===== src/rtl/mem_stage_if.sv =====
// Data-memory request/acknowledge bus between the memory stage (master) and
// a variable-latency data memory (slave).
interface mem_stage_if #(
    parameter int WIDTH = 32
);
    logic             mem_req;
    logic             mem_we;
    logic [WIDTH-1:0] mem_addr;
    logic [WIDTH-1:0] mem_wdata;
    logic [WIDTH-1:0] mem_rdata;
    logic             mem_ack;

    modport master (
        output mem_req, mem_we, mem_addr, mem_wdata,
        input  mem_rdata, mem_ack
    );

    modport slave (
        input  mem_req, mem_we, mem_addr, mem_wdata,
        output mem_rdata, mem_ack
    );
endinterface


===== src/rtl/mem_stage.sv =====
// Memory stage: EX/MEM register, request/ack FSM with timeout for a
// variable-latency data memory, and the MEM/WB register.
module mem_stage #(
    parameter int WIDTH   = 32,
    parameter int REGW    = 4,
    parameter int TIMEOUT = 15
) (
    input  logic             clk,
    input  logic             rst,
    input  logic [WIDTH-1:0] ALUResultE,
    input  logic [WIDTH-1:0] WriteDataE,
    input  logic [REGW-1:0]  WA3E,
    input  logic             RegWE,
    input  logic             MemWE,
    input  logic             MemtoRegE,
    mem_stage_if.master      mem,
    output logic             StallM,
    output logic [WIDTH-1:0] ReadDataW,
    output logic [WIDTH-1:0] ALUOutW,
    output logic [REGW-1:0]  WA3W,
    output logic             RegWriteW,
    output logic             MemtoRegW,
    output logic             mem_err
);
    localparam logic [7:0] TMO = 8'(TIMEOUT);

    typedef enum logic {IDLE, WAIT} state_t;

    state_t           state, state_nx;
    logic [7:0]       cnt, cnt_nx;
    logic [WIDTH-1:0] ALUResultM, WriteDataM;
    logic [REGW-1:0]  WA3M;
    logic             RegWM, MemWM, MemtoRegM;
    logic             accessM, misalignM, validM;
    logic             req, done, abort;

    assign accessM   = MemWM | MemtoRegM;
    assign misalignM = accessM & (ALUResultM[1:0] != 2'b00);
    assign validM    = accessM & ~misalignM;

    // ---- EX/MEM boundary ----
    always_ff @(posedge clk or negedge rst) begin
        if (!rst) begin
            ALUResultM <= '0;
            WriteDataM <= '0;
            WA3M       <= '0;
            RegWM      <= 1'b0;
            MemWM      <= 1'b0;
            MemtoRegM  <= 1'b0;
        end else if (!StallM) begin
            ALUResultM <= ALUResultE;
            WriteDataM <= WriteDataE;
            WA3M       <= WA3E;
            RegWM      <= RegWE;
            MemWM      <= MemWE;
            MemtoRegM  <= MemtoRegE;
        end
    end

    always_ff @(posedge clk or negedge rst) begin
        if (!rst) begin
            state <= IDLE;
            cnt   <= '0;
        end else begin
            state <= state_nx;
            cnt   <= cnt_nx;
        end
    end

    always_comb begin
        state_nx = state;
        cnt_nx   = cnt;
        req      = 1'b0;
        StallM   = 1'b0;
        done     = 1'b0;
        abort    = 1'b0;
        case (state)
            IDLE: begin
                if (validM) begin
                    req = 1'b1;
                    if (mem.mem_ack) begin
                        done = 1'b1;
                    end else begin
                        StallM   = 1'b1;
                        state_nx = WAIT;
                        cnt_nx   = 8'd1;
                    end
                end
            end
            WAIT: begin
                req = 1'b1;
                if (mem.mem_ack) begin
                    done     = 1'b1;
                    state_nx = IDLE;
                    cnt_nx   = '0;
                end else if (cnt == TMO) begin
                    // Give up: let the instruction retire without a writeback.
                    abort    = 1'b1;
                    state_nx = IDLE;
                    cnt_nx   = '0;
                end else begin
                    StallM = 1'b1;
                    cnt_nx = cnt + 8'd1;
                end
            end
            default: state_nx = IDLE;
        endcase
    end

    assign mem.mem_req   = req;
    assign mem.mem_we    = req & MemWM;
    assign mem.mem_addr  = req ? ALUResultM : '0;
    assign mem.mem_wdata = req ? WriteDataM : '0;

    always_ff @(posedge clk or negedge rst) begin
        if (!rst)
            mem_err <= 1'b0;
        else if (misalignM | abort)
            mem_err <= 1'b1;
    end

    // ---- MEM/WB boundary ----
    always_ff @(posedge clk or negedge rst) begin
        if (!rst) begin
            ReadDataW <= '0;
            ALUOutW   <= '0;
            WA3W      <= '0;
            RegWriteW <= 1'b0;
            MemtoRegW <= 1'b0;
        end else if (StallM) begin
            ReadDataW <= '0;
            ALUOutW   <= '0;
            WA3W      <= '0;
            RegWriteW <= 1'b0;
            MemtoRegW <= 1'b0;
        end else begin
            ReadDataW <= (done & MemtoRegM) ? mem.mem_rdata : '0;
            ALUOutW   <= ALUResultM;
            WA3W      <= WA3M;
            RegWriteW <= RegWM & ~misalignM & ~abort;
            MemtoRegW <= MemtoRegM;
        end
    end
endmodule

===== src/flat_wrapper.sv =====
// flat-port wrapper written by rule: the top's interface ports become plain ports
module mem_stage_flat 
#(
    parameter int WIDTH   = 32,
    parameter int REGW    = 4,
    parameter int TIMEOUT = 15
)
  (clk, rst, ALUResultE, WriteDataE, WA3E, RegWE, MemWE, MemtoRegE, StallM, ReadDataW, ALUOutW, WA3W, RegWriteW, MemtoRegW, mem_err, mem_mem_req, mem_mem_we, mem_mem_addr, mem_mem_wdata, mem_mem_rdata, mem_mem_ack);
  mem_stage_if #(.WIDTH(WIDTH)) mem_i ();
  input  logic clk;
  input  logic rst;
  input  logic [WIDTH-1:0] ALUResultE;
  input  logic [WIDTH-1:0] WriteDataE;
  input  logic [REGW-1:0] WA3E;
  input  logic RegWE;
  input  logic MemWE;
  input  logic MemtoRegE;
  output logic StallM;
  output logic [WIDTH-1:0] ReadDataW;
  output logic [WIDTH-1:0] ALUOutW;
  output logic [REGW-1:0] WA3W;
  output logic RegWriteW;
  output logic MemtoRegW;
  output logic mem_err;
  output wire logic [$bits(mem_i.mem_req)-1:0] mem_mem_req;
  output wire logic [$bits(mem_i.mem_we)-1:0] mem_mem_we;
  output wire logic [$bits(mem_i.mem_addr)-1:0] mem_mem_addr;
  output wire logic [$bits(mem_i.mem_wdata)-1:0] mem_mem_wdata;
  input wire logic [$bits(mem_i.mem_rdata)-1:0] mem_mem_rdata;
  input wire logic [$bits(mem_i.mem_ack)-1:0] mem_mem_ack;
  assign mem_mem_req = mem_i.mem_req;
  assign mem_mem_we = mem_i.mem_we;
  assign mem_mem_addr = mem_i.mem_addr;
  assign mem_mem_wdata = mem_i.mem_wdata;
  assign mem_i.mem_rdata = mem_mem_rdata;
  assign mem_i.mem_ack = mem_mem_ack;
  mem_stage #(.WIDTH(WIDTH), .REGW(REGW), .TIMEOUT(TIMEOUT)) u_core (.clk(clk), .rst(rst), .ALUResultE(ALUResultE), .WriteDataE(WriteDataE), .WA3E(WA3E), .RegWE(RegWE), .MemWE(MemWE), .MemtoRegE(MemtoRegE), .mem(mem_i), .StallM(StallM), .ReadDataW(ReadDataW), .ALUOutW(ALUOutW), .WA3W(WA3W), .RegWriteW(RegWriteW), .MemtoRegW(MemtoRegW), .mem_err(mem_err));
endmodule

===== config.mk =====
export PLATFORM = asap7
export DESIGN_NAME = mem_stage_flat
export DESIGN_NICKNAME = d
export VERILOG_FILES = /design/src/rtl/mem_stage_if.sv /design/src/rtl/mem_stage.sv /design/src/flat_wrapper.sv
export SDC_FILE = /design/constraint.sdc
export NUM_CORES = 1
export LEC_CHECK = 0
export ABC_AREA = 1
export BUFFER_PORTS_ARGS = -buffer_cell BUFx2_ASAP7_75t_R
export CAP_MARGIN = 40
export CORE_ASPECT_RATIO = 0.7
export CORE_MARGIN = 1
export CORE_UTILIZATION = 53
export CORNER = BC
export DETAILED_ROUTE_END_ITERATION = 6
export PLACE_DENSITY_LB_ADDON = 0.15
export SYNTH_ARGS = -nofsm -noshare
export SYNTH_HDL_FRONTEND = slang
export SYNTH_SLANG_ARGS = --single-unit

===== constraint.sdc =====
# times in ps, capacitances in fF
create_clock -name clk -period 240 [get_ports clk]
set_input_delay 24 -clock clk [delete_from_list [all_inputs] [get_ports clk]]
set_output_delay 24 -clock clk [all_outputs]
set_load 2 [all_outputs]

===== asap7_excerpts/config.mk =====
# Excerpt of asap7/config.mk
# A value set with ?= is a default, which the design's own settings replace.
export DONT_USE_CELLS          = *x1p*_ASAP7* *xp*_ASAP7*
export DONT_USE_CELLS          += SDF* ICG*
export IO_PLACER_H             ?= M4
export IO_PLACER_V             ?= M5
export PLACE_DENSITY ?= 0.60
export MIN_ROUTING_LAYER       ?= M2
export MIN_CLK_ROUTING_LAYER   ?= M4
export MAX_ROUTING_LAYER       ?= M7

===== asap7_excerpts/tech.lef =====
# Excerpt of asap7/lef/asap7_tech_1x_201209.lef
LAYER M1
  TYPE ROUTING ;
  DIRECTION VERTICAL ;
  PITCH 0.036 ;
  WIDTH 0.018 ;
END M1
LAYER M2
  TYPE ROUTING ;
  DIRECTION HORIZONTAL ;
  WIDTH 0.018 ;
  PITCH 0.045 0.036 ;
END M2
LAYER M3
  TYPE ROUTING ;
  DIRECTION VERTICAL ;
  PITCH 0.036 ;
  WIDTH 0.018 ;
END M3
LAYER M4
  TYPE ROUTING ;
  DIRECTION HORIZONTAL ;
  PITCH 0.048 ;
  WIDTH 0.024 ;
END M4
LAYER M5
  TYPE ROUTING ;
  DIRECTION VERTICAL ;
  PITCH 0.048 ;
  WIDTH 0.024 ;
END M5
LAYER M6
  TYPE ROUTING ;
  DIRECTION HORIZONTAL ;
  PITCH 0.064 ;
  WIDTH 0.032 ;
END M6
LAYER M7
  TYPE ROUTING ;
  DIRECTION VERTICAL ;
  PITCH 0.064 ;
  WIDTH 0.032 ;
  TYPE ROUTING ;
  DIRECTION VERTICAL ;
END M7
# Excerpt of asap7/lef/asap7sc7p5t_28_R_1x_220121a.lef
SITE asap7sc7p5t
  CLASS CORE ;
  SIZE 0.054 BY 0.270 ;
END asap7sc7p5t

===== asap7_excerpts/setRC.tcl =====
# Excerpt of asap7/setRC.tcl
# kohm/um and fF/um, for estimates until the routed wires are extracted.
set_layer_rc -layer M2 -resistance 4.62311E-02 -capacitance 1.84542E-01
set_layer_rc -layer M3 -resistance 3.63251E-02 -capacitance 1.53955E-01
set_layer_rc -layer M4 -resistance 2.03083E-02 -capacitance 1.89434E-01
set_layer_rc -layer M5 -resistance 1.93005E-02 -capacitance 1.71593E-01
set_layer_rc -layer M6 -resistance 1.18619E-02 -capacitance 1.76146E-01
set_layer_rc -layer M7 -resistance 1.25311E-02 -capacitance 1.47030E-01
set_wire_rc -signal -resistance 3.23151E-02 -capacitance 1.73323E-01
set_wire_rc -clock -resistance 5.13971E-02 -capacitance 1.44549E-01

===== asap7_excerpts/cells.lib =====
/* Parts of the Liberty data used for synthesis and timing (excerpt, values as in the source).
   Cells: for some kinds of gate, the type with the most instances after synthesis of the first run.
   Some cells of the worst setup path after layout of the first run are included. Delay tables are
   given for some arcs of that path. Where several tables fit an arc's edges, the slowest sets its
   delay; tables that set no delay on this path are left out. All files have the units and
   conditions of the first. Everything else is left out. */
/* asap7/lib/NLDM/asap7sc7p5t_AO_RVT_FF_nldm_211120.lib.gz */
library (asap7sc7p5t_AO_RVT_FF_nldm_211120) {
  delay_model : table_lookup;
  capacitive_load_unit (1,ff);
  leakage_power_unit : "1pW";
  time_unit : "1ps";
  voltage_unit : "1V";
  input_threshold_pct_fall : 50;
  input_threshold_pct_rise : 50;
  nom_temperature : 0;
  nom_voltage : 0.77;
  output_threshold_pct_fall : 50;
  output_threshold_pct_rise : 50;
  slew_lower_threshold_pct_fall : 10;
  slew_lower_threshold_pct_rise : 10;
  slew_upper_threshold_pct_fall : 90;
  slew_upper_threshold_pct_rise : 90;
  operating_conditions (PVT_0P77V_0C) {
    process : 1;
    temperature : 0;
    voltage : 0.77;
  }
  lu_table_template (delay_template_7x7_x1) {
    variable_1 : input_net_transition;
    variable_2 : total_output_net_capacitance;
  }
  cell (AO21x2_ASAP7_75t_R) {
    area : 0.10206;
    pin (Y) {
      direction : output;
      function : "(A1 * A2) + (B)";
      max_capacitance : 92.16;
      timing () {
        related_pin : "B";
        timing_sense : positive_unate;
        timing_type : combinational;
        when : "(!A1 * A2)";
        cell_fall (delay_template_7x7_x1) {
          index_1 ("5, 10, 20, 40, 80, 160, 320");
          index_2 ("1.44, 2.88, 5.76, 11.52, 23.04, 46.08, 92.16");
          values ( \
            "18.1785, 20.662, 24.7912, 32.0245, 45.6313, 72.3767, 125.708", \
            "19.3055, 21.7976, 25.9234, 33.1678, 46.769, 73.5159, 126.852", \
            "21.5549, 24.0298, 28.1465, 35.3374, 48.9402, 75.6825, 129.015", \
            "25.3365, 27.9075, 32.0717, 39.3803, 53.0092, 79.7705, 133.095", \
            "30.9682, 33.6506, 37.9979, 45.4387, 59.1884, 86.004, 139.345", \
            "39.6962, 42.5885, 47.068, 54.7201, 68.611, 95.5175, 148.943", \
            "52.7352, 55.9266, 61.0743, 69.0658, 83.0827, 109.917, 163.409" \
          );
        }
      }
    }
    pin (A1) {
      direction : input;
      capacitance : 0.619635;
    }
    pin (A2) {
      direction : input;
      capacitance : 0.635558;
    }
    pin (B) {
      direction : input;
      capacitance : 0.635811;
    }
  }
}
/* asap7/lib/NLDM/asap7sc7p5t_INVBUF_RVT_FF_nldm_220122.lib.gz */
library (asap7sc7p5t_INVBUF_RVT_FF_nldm_211120) {
  lu_table_template (delay_template_7x7_x1) {
    variable_1 : input_net_transition;
    variable_2 : total_output_net_capacitance;
  }
  cell (BUFx2_ASAP7_75t_R) {
    area : 0.0729;
    pin (Y) {
      direction : output;
      function : "A";
      max_capacitance : 92.16;
      timing () {
        related_pin : "A";
        timing_sense : positive_unate;
        timing_type : combinational;
        cell_rise (delay_template_7x7_x1) {
          index_1 ("5, 10, 20, 40, 80, 160, 320");
          index_2 ("1.44, 2.88, 5.76, 11.52, 23.04, 46.08, 92.16");
          values ( \
            "12.833, 15.1458, 19.2469, 27.0069, 42.2618, 72.6543, 133.354", \
            "14.375, 16.6819, 20.7855, 28.5441, 43.7948, 74.1835, 134.892", \
            "17.1077, 19.4002, 23.4934, 31.2509, 46.5124, 76.8973, 137.61", \
            "20.8177, 23.184, 27.2907, 35.1222, 50.3904, 80.7705, 141.482", \
            "25.6039, 28.1015, 32.3042, 40.0777, 55.4388, 85.8452, 146.558", \
            "31.6728, 34.398, 38.8072, 46.5747, 61.8341, 92.0182, 152.527", \
            "38.4882, 41.6179, 46.4592, 54.3858, 69.8277, 100.137, 160.306" \
          );
        }
      }
    }
    pin (A) {
      direction : input;
      capacitance : 0.577042;
    }
  }
  cell (INVx1_ASAP7_75t_R) {
    area : 0.04374;
    leakage_power () {
      value : 32.6162;
    }
    pin (Y) {
      direction : output;
      function : "!A";
      max_capacitance : 46.08;
    }
    pin (A) {
      direction : input;
      capacitance : 0.683716;
    }
  }
}
/* asap7/lib/NLDM/asap7sc7p5t_OA_RVT_FF_nldm_211120.lib.gz */
library (asap7sc7p5t_OA_RVT_FF_nldm_211120) {
  cell (OAI21x1_ASAP7_75t_R) {
    area : 0.11664;
    leakage_power () {
      value : 91.5746;
    }
    pin (Y) {
      direction : output;
      function : "(!A1 * !A2) + (!B)";
      max_capacitance : 46.08;
    }
    pin (A1) {
      direction : input;
      capacitance : 1.23921;
    }
    pin (A2) {
      direction : input;
      capacitance : 1.07892;
    }
    pin (B) {
      direction : input;
      capacitance : 1.37889;
    }
  }
}
/* asap7/lib/NLDM/asap7sc7p5t_SIMPLE_RVT_FF_nldm_211120.lib.gz */
library (asap7sc7p5t_SIMPLE_RVT_FF_nldm_250407) {
  lu_table_template (delay_template_7x7) {
    variable_1 : input_net_transition;
    variable_2 : total_output_net_capacitance;
  }
  cell (AND2x2_ASAP7_75t_R) {
    area : 0.08748;
    cell_leakage_power : 91.3895;
    leakage_power () {
      value : 91.3895;
    }
    pin (Y) {
      direction : output;
      function : "(A * B)";
      max_capacitance : 92.16;
    }
    pin (A) {
      direction : input;
      capacitance : 0.565527;
    }
    pin (B) {
      direction : input;
      capacitance : 0.577011;
    }
  }
  cell (NAND2x1_ASAP7_75t_R) {
    area : 0.08748;
    cell_leakage_power : 73.0228;
    leakage_power () {
      value : 73.0228;
    }
    pin (Y) {
      direction : output;
      function : "(!A) + (!B)";
      max_capacitance : 46.08;
      timing () {
        related_pin : "B";
        timing_sense : negative_unate;
        timing_type : combinational;
        cell_fall (delay_template_7x7) {
          index_1 ("5, 10, 20, 40, 80, 160, 320");
          index_2 ("0.72, 1.44, 2.88, 5.76, 11.52, 23.04, 46.08");
          values ( \
            "5.07962, 6.60964, 9.56679, 15.401, 26.994, 50.1675, 96.4414", \
            "6.2146, 8.04685, 11.0664, 16.9149, 28.5445, 51.6913, 98.0291", \
            "7.52647, 9.95867, 13.8238, 19.9753, 31.6101, 54.7895, 101.113", \
            "9.01385, 12.2779, 17.3905, 25.3686, 37.7962, 60.9974, 107.375", \
            "10.4924, 14.7092, 21.5665, 32.2384, 48.427, 73.4517, 119.847", \
            "11.2839, 16.9624, 26.0131, 40.2937, 61.8858, 94.5008, 144.766", \
            "10.0819, 17.6799, 29.8127, 48.5209, 77.6413, 121.129, 186.739" \
          );
        }
      }
    }
    pin (A) {
      direction : input;
      capacitance : 1.07898;
    }
    pin (B) {
      direction : input;
      capacitance : 1.08055;
    }
  }
}
/* asap7/lib/NLDM/asap7sc7p5t_SEQ_RVT_FF_nldm_220123.lib */
library (asap7sc7p5t_SEQ_RVT_FF_nldm_220123) {
  cell (DFFASRHQNx1_ASAP7_75t_R) {
    area : 0.37908;
    leakage_power () {
      value : 190.671;
    }
    pin (QN) {
      direction : output;
      function : "IQN";
      max_capacitance : 46.08;
    }
    pin (CLK) {
      direction : input;
      capacitance : 0.503152;
    }
    pin (D) {
      direction : input;
      capacitance : 0.623429;
    }
    pin (RESETN) {
      direction : input;
      capacitance : 0.802909;
    }
    pin (SETN) {
      direction : input;
      capacitance : 1.16446;
    }
    ff (IQN,IQNN) {
      clear : "!SETN";
      clocked_on : "CLK";
      next_state : "!D";
      preset : "!RESETN";
    }
  }
}

Use of the excerpt's cells after synthesis of the first run
{ "synth_cell_usage": {"columns": ["cell_type", "n", "area_um2"], "rows": [
  ["DFFASRHQNx1", 151, 57.241],
  ["INVx1", 112, 4.899],
  ["OAI21x1", 75, 8.748],
  ["AND2x2", 63, 5.511],
  ["NAND2x1", 61, 5.336],
  ["BUFx2", 21, 1.531],
  ["types not in the excerpt (17)", 138, 16.344],
  ["total", 621, 99.611]
]} }

Worst setup path after layout of the first run, arc by arc
Extracted parasitics: loads include the wires, and delays are computed at the effective capacitance, not at the whole load.
{ "layout_launch": {"path_kind": "reg2reg", "launch_clk_at_ps": 61.4} }
{ "layout_path_arcs": {"columns": ["cell_type", "pins", "edges", "wire_delay_in_ps", "input_slew_ps", "fanout", "load_cap_fF", "cell_delay_ps"], "rows": [
  ["DFFASRHQNx1", "CLK -> QN", "rise -> rise", 0.0, 12.3, 2, 1.91, 44.5],
  ["NAND2x1", "B -> Y", "rise -> fall", 0.2, 21.6, 2, 1.70, 10.8],
  ["AO21x2", "B -> Y", "fall -> fall", 0.2, 14.2, 4, 5.57, 26.1],
  ["AOI21x1", "A2 -> Y", "fall -> rise", 0.9, 19.5, 2, 3.74, 18.7],
  ["NAND2x2", "B -> Y", "rise -> fall", 0.5, 28.2, 2, 3.84, 12.4],
  ["BUFx4f", "A -> Y", "fall -> fall", 0.2, 16.8, 8, 14.07, 23.1],
  ["BUFx24", "A -> Y", "fall -> fall", 2.5, 23.8, 51, 53.22, 25.4],
  ["NAND2x1", "B -> Y", "fall -> rise", 29.0, 92.6, 1, 0.67, 19.1],
  ["BUFx2", "A -> Y", "rise -> rise", 0.1, 20.8, 1, 1.54, 17.4],
  ["OAI21x1", "B -> Y", "rise -> fall", 0.1, 8.2, 1, 0.84, 7.5]
]} }
{ "layout_path_end": {"t_arrival_ps": 300.0, "required_time_ps": 294.1, "setup_slack_ps": -5.9} }

==> results of run 1 <==
## timing repair
action | in CTS | in global routing
resized for setup | 11 | 54
setup buffers | 4 | 5
pin swaps | 2 | 8
hold buffers | 225 | 88
endpoints found under the hold margin | 141 | 35
cloned | 0 | 3
endpoints found under the setup margin | 64 | 72
## Yosys cell counts (all sizes together) (5+ instances only)
master     count  share of area (%)
DFFASRHQN    151                 57
XOR2           6               0.97
NAND2         78                7.8
NOR2          11                1.0
AOI21         34                4.0
AND4          34                3.5
AO22           5               0.66
INV          113                5.0
BUF           40                4.0
OAI21         75                8.8
AND2          63                5.5
## layer usage
metal  routed length [µm]  share of wire (%)
M7                      0                  0
M6                      0                  0
M5                    112                4.3
M4                    336                 13
M3                   1320                 51
M2                    811                 31
## path summary, 6_finish.rpt
| kind | from | end | slack, ps | cells past startpoint |
|---|---|---|---|---|
| max in group asynchronous | rst | u_core.WriteDataM[17] | 186 | 4 |
| min in group asynchronous | rst | u_core.ReadDataW[13] | 4 | 4 |
| worst min register to register | u_core.ALUResultM[4] | u_core.ALUResultM[4] | 38 | 1 |
| worst max-delay path | u_core.ALUResultM[1] | u_core.ALUResultM[4] | -6 | 9 |
| worst max register to register | u_core.ALUResultM[1] | u_core.ALUResultM[4] | -6 | 9 |
| worst min-delay path | ALUResultE[30] | u_core.ALUResultM[30] | 2 | 5 |
## final cells by class
class                           instances  share of cell area, %
Clock buffer                           18                   2.28
Tap cell                               84                   1.55
Multi-Input combinational cell        316                   21.6
Inverter                              113                   3.16
Clock inverter                         14                   1.88
Timing Repair Buffer                  589                   29.1
Sequential cell                       151                   36.2
Tie cell                              151                   4.18
## flip-flops by register name (all words and copies together), names as in the netlist
signal,cells
u_core.ReadDataW,32
u_core.WriteDataM,32
u_core.WA3W,4
u_core.mem_err,1
u_core.ALUResultM,32
u_core.RegWriteW,1
u_core.ALUOutW,32
u_core.MemtoRegM,1
u_core.WA3M,4
u_core.RegWM,1
u_core.MemWM,1
u_core.cnt,8
u_core.state,1
u_core.MemtoRegW,1
## through the flow
stage	cells	power (W)	util, %	worst slack [ps]	TNS [ps]
3_5_place_dp	1079	0.00189	67.9	15.7	0
2_1_floorplan	771	0.00163	-	40.8	0
4_1_cts	1340	0.00291	80.7	-0.389	-1.47
6_report	1436	0.00302	85.4	-5.92	-94.9
5_1_grt	1436	0.00311	85.4	-12.0	-610
3_3_place_gp	1079	0.00189	67.9	19.3	0
## power by group
group | leakage, nW | switching (W) | internal [W] | total, W
sequential | 17.0 | 0.0000997 | 0.000923 | 0.00102
clock | 4.66 | 0.000444 | 0.000470 | 0.000914
combinational | 58.0 | 0.000553 | 0.000531 | 0.00108
## tightest hold or removal path, delay by kind of cell
kind / cells / cell delay (ps)
simple gates: 1 / 8
buf+inv: 3 / 37
compound gates: 1 / 6
## cell families after synthesis
| family | after synthesis |
|---|---|
| xor gates and xnor gates | 6 |
| DFF | 151 |
| buffers and inverters | 153 |
| and+or+nand+nor | 192 |
| AOI/OAI and AO/OA | 118 |
| other | 1 |
==> flow_metrics.env, run 1 <==
export IMPL_cts_root_buf="BUFx4"
export IMPL_via_per_inst=5.92
export IMPL_synth_xor_area_share_pct=0.966
export IMPL_grt_pass1_wl_um=3660
export IMPL_wire_per_inst_um=1.80
export IMPL_cts_max_level=4
export IMPL_grt_busiest_layer="M2"
export IMPL_rsz0062_at_grt="true"
export IMPL_route_detailed_drc=0
export IMPL_clock_sinks=151
export IMPL_multi_input_area_um2=34.1
export IMPL_grt_max_degree=52
export IMPL_use_m4_pct=4.64
export IMPL_tightest_slew_ps=135
export IMPL_grt_m3_usage_pct=23.1
export IMPL_fin_crit_sh_pct=102
export IMPL_setup_violations=35
export IMPL_layout_common_cells="BUFx2 (529), DFFASRHQNx1 (151), TIEHIx1 (151)"
export IMPL_ios=244
export IMPL_crit_type="reg -> reg"
export IMPL_crit_chain="NAND2x1 -> AO21x2 -> AOI21x1 -> NAND2x2 -> BUFx4f -> BUFx24 -> NAND2x1 -> BUFx2 -> OAI21x1"
export IMPL_design_core_area_um2=185
export IMPL_relSlewSlack_pct=57.7
export IMPL_dieWidth_um=18.4
export IMPL_violations="setup timing"
export IMPL_cts_tree="built"
export IMPL_drive_above_1_share_pct=53.0
export IMPL_async_flop_share_pct=100
export IMPL_path_common_cell="NAND2x1"
export IMPL_wl_um=2580
export IMPL_power_density_nw_per_um2=19100
export IMPL_clk_pin_slew_worst_paths_ps=12
export IMPL_die_area_um2=248
export IMPL_netlist_area_um2=99.6
export IMPL_synth_fa_ha_area_share_pct=0
export IMPL_grt_use_total_pct=11.5
export IMPL_fillers=718
export IMPL_die_h_um=13.5
export IMPL_fmax_mhz=4070
export IMPL_m2_usage_pct=24.7
export IMPL_synth_comb_area_leader="simple AND/OR/NAND/NOR gates"
export IMPL_overflow=0
export IMPL_clockBufferDepth=2
export IMPL_cp_slowest_cell="DFFASRHQNx1"
export IMPL_start_util_pct=53.9
export IMPL_port_buffers=243
export IMPL_drv_cap=0
export IMPL_layout_commonest_cell="BUFx2"
export IMPL_fin_nets=1445
export IMPL_cp_buffers_inverters=3
export IMPL_timing_hold_ws_ps=1.91
export IMPL_cp_required_ps=294
export IMPL_yosysWarnings=1
export IMPL_final_seq_area_um2=57.2
export IMPL_synth_simple_area_share_pct=18.7
export IMPL_status="finished, violations left"
export IMPL_rows=42
export IMPL_place_congestion=0.541
export IMPL_min_period_ps=246
export IMPL_startpoint_type="flip-flop"
export IMPL_grt_pass1_vias=7631
export IMPL_diodes=0
export IMPL_drv_slew=0
export IMPL_synth_flop_cell="DFFASRHQNx1"
export IMPL_crit_path_max_fanout=51
export IMPL_area_growth_pct=58.5
export IMPL_stdcell_area_um2=158
export IMPL_avgSynthCellArea_um2=0.160
export IMPL_critPathMaxStageDelay_ps=44
export IMPL_syn_inst=621
export IMPL_clkLatencyLatePin_ps=63
export IMPL_end_kind="flip-flop"
export IMPL_first_pass_iters=4
export IMPL_setup_slack_ps=-5.92
export IMPL_synth_seq_cells=151
export IMPL_cp_top_family="buffers and inverters"
export IMPL_leakage_nw=79.6
export IMPL_cts_buffers=17
export IMPL_dpl_cell_area_um2=126
export IMPL_ir_drop_mv=12.2
export IMPL_clock_skew_ps=4.47
export IMPL_num_vias=8504
export IMPL_hold_path_class="in -> reg"
export IMPL_dp_hpwl_um=1480
export IMPL_synth_distinct_cells=23
export IMPL_ys_seq_area_share_pct=57.5
export IMPL_ant_nets=0
export IMPL_synth_compound_area_share_pct=13.8
export IMPL_hold_viol=0
export IMPL_worstPathArrival_ps=300
export IMPL_first_iter_violations=237
No activity file was read; power rests on OpenSTA's default activity.
==> run 2, diff against run 1 <==
- REMOVE_ABC_BUFFERS: default -> 1
==> run 2 against run 1 <==
Against the previous run: the run still ends with setup timing unresolved; clock power decreased by 3.9%; non-clock buffer count increased by 3; routed wire length increased by 1.9%; maximum frequency decreased by 1.4%; sequential share of layout area increased by 0.68 points; global-route usage increased by 0.43 points; combinational power about the same; final cell count increased by 0.21%; first-iteration DRC count decreased by 1.3%; power decreased by 2.1%; sequential cell count unchanged; clock-buffer cell count increased by 2; critical path type is now reg -> out.
==> flow_metrics.env, run 2 (synthesized netlist as in run 1, its figures left out) <==
export IMPL_power_density_nw_per_um2=19100
export IMPL_p_switching_w=0.00105
export IMPL_place_congestion=0.551
export IMPL_dieWidth_um=18.4
export IMPL_violations="setup timing"
export IMPL_ir_drop_mv=11.5
export IMPL_die_area_um2=248
export IMPL_fmax_mhz=4010
export IMPL_clkPwrFrac_pct=29.7
export IMPL_wl_um=2630
export IMPL_cts_buffers=17
export IMPL_drive_above_1_share_pct=53.1
export IMPL_clockBufferDepth=2
export IMPL_diodes=0
export IMPL_die_h_um=13.5
export IMPL_cts_root_buf="BUFx4"
export IMPL_clkLatencyLatePin_ps=63
export IMPL_design_core_area_um2=185
export IMPL_fin_crit_sh_pct=104
export IMPL_grt_pass1_vias=7693
export IMPL_final_cell_count_no_fill=1439
export IMPL_hold_path_class="in -> reg"
export IMPL_clock_sinks=151
export IMPL_ios=244
export IMPL_combPwrFrac_pct=35.7
export IMPL_grt_pass1_wl_um=3790
export IMPL_area_growth_pct=55.6
export IMPL_dp_cells=1085
export IMPL_power_frac_seq_pct=34.6
export IMPL_startpoint_type="flip-flop"
export IMPL_drv_cap=0
export IMPL_layout_common_cells="BUFx2 (548), DFFASRHQNx1 (151), TIEHIx1 (151)"
export IMPL_tightest_slew_ps=130
export IMPL_worstPathArrival_ps=225
export IMPL_leakage_nw=77.0
export IMPL_wire_per_inst_um=1.83
export IMPL_p_sw_share_pct=35.6
export IMPL_crit_path_max_fanout=24
export IMPL_p_int_w=0.00190
export IMPL_first_pass_iters=4
export IMPL_first_iter_violations=234
export IMPL_setup_slack_ps=-9.37
export IMPL_fin_nets=1448
export IMPL_end_kind="output port"
export IMPL_dp_hpwl_um=1580
export IMPL_ant_nets=0
export IMPL_status="finished, violations left"
export IMPL_critPathMaxStageDelay_ps=44
export IMPL_crit_chain="NAND2x1 -> AO21x2 -> NAND2x2 -> BUFx6f -> AND2x2 -> BUFx2"
export IMPL_rsz0062_at_grt="true"
export IMPL_num_vias=8564
export IMPL_cp_slowest_cell="DFFASRHQNx1"
export IMPL_grt_max_degree=43
export IMPL_cts_max_level=4
export IMPL_relSlewSlack_pct=59.3
export IMPL_rows=42
export IMPL_via_per_inst=5.95
export IMPL_route_detailed_drc=0
export IMPL_fin_tns_setup_ps=-195
export IMPL_layout_commonest_cell="BUFx2"
export IMPL_hold_viol=0
export IMPL_cp_top_family="simple AND/OR/NAND/NOR gates"
export IMPL_setup_violations=44
export IMPL_clk_pin_slew_worst_paths_ps=13
export IMPL_overflow=0
export IMPL_crit_type="reg -> out"
export IMPL_start_util_pct=53.9
export IMPL_grt_use_total_pct=11.9
export IMPL_port_buffers=243
export IMPL_cp_buffers_inverters=2
export IMPL_drv_slew=0
export IMPL_clock_skew_ps=4.76
export IMPL_cp_required_ps=216
export IMPL_cts_tree="built"
export IMPL_min_period_ps=249
-- run 2: changes by cell type in the layout (fill, tap and decap cells not counted), moves of 2 or more --
cell | before | now
AND2x2 | 54 | 62
AND2x4 | 9 | 1
BUFx2 | 529 | 548
BUFx24 | 3 | 0
BUFx3 | 41 | 30
CKINVDCx5p33 | 5 | 1
CKINVDCx6p67 | 2 | 0
INVx3 | 1 | 4
INVx4 | 2 | 4
-- run 2: worst reg2reg max path: cells and delay by family, from the launching register on --
| kind | cells | stage delay (ps) |
|---|---|---|
| flip-flops | 1 | 52 |
| AND/OR/NAND/NOR | 4 | 76 |
| buffers and inverters | 4 | 85 |
| AO/OA/AOI/OAI | 1 | 6 |
-- run 2: per-layer routing --
metal | part of all wire [%] | global-route usage (%) | wire length [µm] | vias to the layer above
M7 | 0 | 0 | 0 | -
M3 | 50 | 23.5 | 1330 | 722
M5 | 4.0 | 3.55 | 105 | 0
M6 | 0 | 0 | 0 | 0
M2 | 31 | 26.3 | 828 | 4510
M4 | 14 | 5.37 | 372 | 127
M1 | - | - | - | 3205
-- run 2: area by class of cell --
class                           instances  area (µm²)
Fill cell                             743        29.9
Tap cell                               84        2.45
Sequential cell                       151        57.2
Clock buffer                           20        3.85
Inverter                              113        4.99
Timing Repair Buffer                  592        45.0
Tie cell                              151        6.60
Multi-Input combinational cell        316        33.6
Clock inverter                         12        1.28
-- run 2: worst paths after layout --
check                           cells after the start  slack, ps                    end             startpoint
worst max-delay path                                6         -9       mem_mem_addr[11]   u_core.ALUResultM[1]
worst min-delay path                                5          3         u_core.WA3M[0]                WA3E[0]
worst max register to register                      9          7  u_core.WriteDataM[17]          u_core.cnt[6]
worst min register to register                      1         38  u_core.ALUResultM[11]  u_core.ALUResultM[11]
max in group asynchronous                           4        183  u_core.ALUResultM[21]                    rst
min in group asynchronous                           4          4   u_core.ReadDataW[21]                    rst
-- run 2: power by group through the flow --
stage                     clock network (W)  registers [W]  logic [W]
final                              0.000878        0.00102    0.00105
after global routing               0.000909        0.00103    0.00110
after CTS                          0.000877        0.00102   0.000979
after detailed placement                  0        0.00104   0.000856
after global placement                    0        0.00104   0.000849
after floorplan                           0        0.00105   0.000610
-- run 2: metrics by stage --
stage | hold WS (ps) | total power (W) | instance area (µm²) | worst slack (ps) | util, %
final | 2.73 | 0.00296 | 155 | -9.37 | 83.8
after global placement | 36.6 | 0.00189 | 125 | 24.9 | 67.8
after detailed placement | 36.7 | 0.00190 | 125 | 20.2 | 67.8
after global routing | 1.61 | 0.00304 | 155 | -16.0 | 83.8
after floorplan | 7.10 | 0.00166 | 102 | -333 | -
after CTS | -25.0 | 0.00288 | 148 | -5.46 | 79.9
-- run 2: repair_timing --
item                                    CTS  global route
resized for setup                        16            11
endpoints found under the setup margin   65            65
setup buffers                             4             4
endpoints found under the hold margin   146            33
hold buffers                            225            87
cloned                                    1             1
pin swaps                                 1             3
==> run 3, diff against run 2 <==
- CORE_UTILIZATION: 53 -> 54
- CTS_BUF_LIST: default -> BUFx8_ASAP7_75t_R
==> run 3 against run 2 <==
Against the previous run: largest power group is now sequential cells; the flow finishes with violations (hold timing); critical path type unchanged; sequential share of layout area up 2.9 points; power is 7.8% lower; largest cell class unchanged; worst hold slack worse by 5.1 ps.
==> flow_metrics.env, run 3 (synthesized netlist as in run 1, its figures left out) <==
export IMPL_grt_use_total_pct=11.6
export IMPL_drive_above_1_share_pct=47.3
export IMPL_utilization_pct=80.1
export IMPL_design_core_area_um2=179
export IMPL_final_seq_area_um2=57.2
export IMPL_grt_max_degree=58
export IMPL_dp_hpwl_um=1570
export IMPL_ir_drop_mv=10.7
export IMPL_grt_pass1_vias=7376
export IMPL_end_kind="output port"
export IMPL_cts_max_level=4
export IMPL_die_h_um=13.4
export IMPL_drv_cap=0
export IMPL_hold_viol=1
export IMPL_violations="hold timing"
export IMPL_start_util_pct=55.5
export IMPL_cts_buffers=17
export IMPL_die_area_um2=244
export IMPL_clkLatencyLatePin_ps=48
export IMPL_overflow=0
export IMPL_route_detailed_drc=0
export IMPL_pre_cts_slack_ps=19.5
export IMPL_status="finished, violations left"
export IMPL_dieWidth_um=18.2
export IMPL_diodes=0
export IMPL_cp_required_ps=216
export IMPL_first_iter_violations=157
export IMPL_clockBufferDepth=2
export IMPL_first_pass_iters=4
export IMPL_crit_chain="NAND2x1 -> AO21x2 -> BUFx12f -> AOI21x1 -> BUFx2"
export IMPL_reg2reg_slack_ps=13
export IMPL_place_congestion=0.546
export IMPL_layout_commonest_cell="BUFx2"
export IMPL_grt_pass1_wl_um=3620
export IMPL_critPathMaxStageDelay_ps=47
export IMPL_fin_nets=1301
export IMPL_ios=244
export IMPL_relSlewSlack_pct=64.2
export IMPL_fillers=800
export IMPL_tightest_slew_ps=115
export IMPL_rsz0062_at_grt="true"
export IMPL_cp_slowest_cell="DFFASRHQNx1"
export IMPL_cts_root_buf="BUFx8"
export IMPL_via_per_inst=6.02
export IMPL_dpl_cell_area_um2=126
export IMPL_power_density_nw_per_um2=19000
export IMPL_timing_hold_ws_ps=-2.39
export IMPL_crit_path_max_fanout=33
export IMPL_fin_crit_sh_pct=99.0
export IMPL_drv_slew=0
export IMPL_clock_skew_ps=3.91
export IMPL_startpoint_type="flip-flop"
export IMPL_min_period_ps=238
export IMPL_stdcell_area_um2=144
export IMPL_setup_slack_ps=2.28
export IMPL_cts_tree="built"
export IMPL_fmax_mhz=4210
export IMPL_multi_input_area_um2=33.6
export IMPL_cp_buffers_inverters=2
export IMPL_layout_common_cells="BUFx2 (403), DFFASRHQNx1 (151), TIEHIx1 (151)"
export IMPL_setup_violations=0
export IMPL_cp_top_family="flip-flops"
export IMPL_clock_sinks=151
export IMPL_area_growth_pct=44.2
export IMPL_clk_pin_slew_worst_paths_ps=14
export IMPL_leakage_nw=69.1
export IMPL_worstPathArrival_ps=214
export IMPL_wl_um=2330
export IMPL_crit_type="reg -> out"
export IMPL_ant_nets=0
export IMPL_fin_tns_setup_ps=0
export IMPL_hold_path_class="in -> async"
export IMPL_port_buffers=243
export IMPL_num_vias=7769
export IMPL_rows=41
export IMPL_wire_per_inst_um=1.80
[run 3: cell count changes in the layout (fill, tap and decap cells not counted), moves of 2 or more]
cell,previous run,this run
BUFx2,548,403
INVx5,4,6
BUFx8,1,17
BUFx6f,10,12
BUFx10,16,1
BUFx12,2,0
BUFx3,30,25
[run 3: final timing paths]
check	startpoint	endpoint	cells after the start
hold reg to reg	u_core.ALUResultM[29]	u_core.ALUResultM[29]	1
hold / removal	rst	u_core.WriteDataM[12]	2
max in group asynchronous	rst	u_core.ALUResultM[21]	3
setup / recovery	u_core.ALUResultM[0]	mem_mem_wdata[13]	5
setup reg to reg	u_core.ALUResultM[0]	u_core.ALUResultM[2]	8
min in group clk	WriteDataE[5]	u_core.WriteDataM[5]	4
[run 3: worst register-to-register path: stages (launching register included)]
cell         delay, ps
DFFASRHQNx1         47
NAND2x1             11
AO21x2              28
AOI21x1             19
NAND2x2              9
BUFx3               18
BUFx24              24
NAND2x1             52
OAI21x1             12
[run 3: per-layer routing]
metal / track usage, % / vias to the layer above / part of all wire (%) / wire (µm)
M6: 0 / 0 / 0 / 0
M5: 3.59 / 0 / 4.4 / 102
M3: 22.5 / 617 / 48 / 1120
M4: 5.59 / 126 / 16 / 362
M7: 0 / - / 0 / 0
M2: 26.0 / 4115 / 32 / 743
M1: - / 2911 / - / -
[run 3: where the power goes]
group	switching, W	internal (W)	total (W)
Combinational	0.000518	0.000443	0.000961
Sequential	0.0000995	0.000924	0.00102
Clock	0.000387	0.000356	0.000743
Total	0.00100	0.00172	0.00273
[run 3: layout make-up]
class                           instances  share of cell area [%]
Inverter                              113                    3.47
Multi-Input combinational cell        316                    23.4
Clock inverter                         15                   0.883
Sequential cell                       151                    39.8
Clock buffer                           17                    2.07
Tap cell                               82                    1.66
Timing Repair Buffer                  445                    24.1
Tie cell                              151                    4.60
[run 3: per-stage QoR]
step,std cells,power [W]
2_1_floorplan,731,0.00166
3_3_place_gp,1082,0.00189
3_5_place_dp,1082,0.00190
4_1_cts,1279,0.00270
5_1_grt,1290,0.00281
6_report,1290,0.00273
[run 3: repair_timing]
| item | in CTS | in global routing |
|---|---|---|
| endpoints found under the hold margin | 141 | 10 |
| pin swaps | 1 | 5 |
| setup endpoints to repair | 27 | 48 |
| setup buffers | 4 | 1 |
| hold buffers | 160 | 10 |
| gates resized for setup | 5 | 17 |
| gates cloned | 1 | 0 |
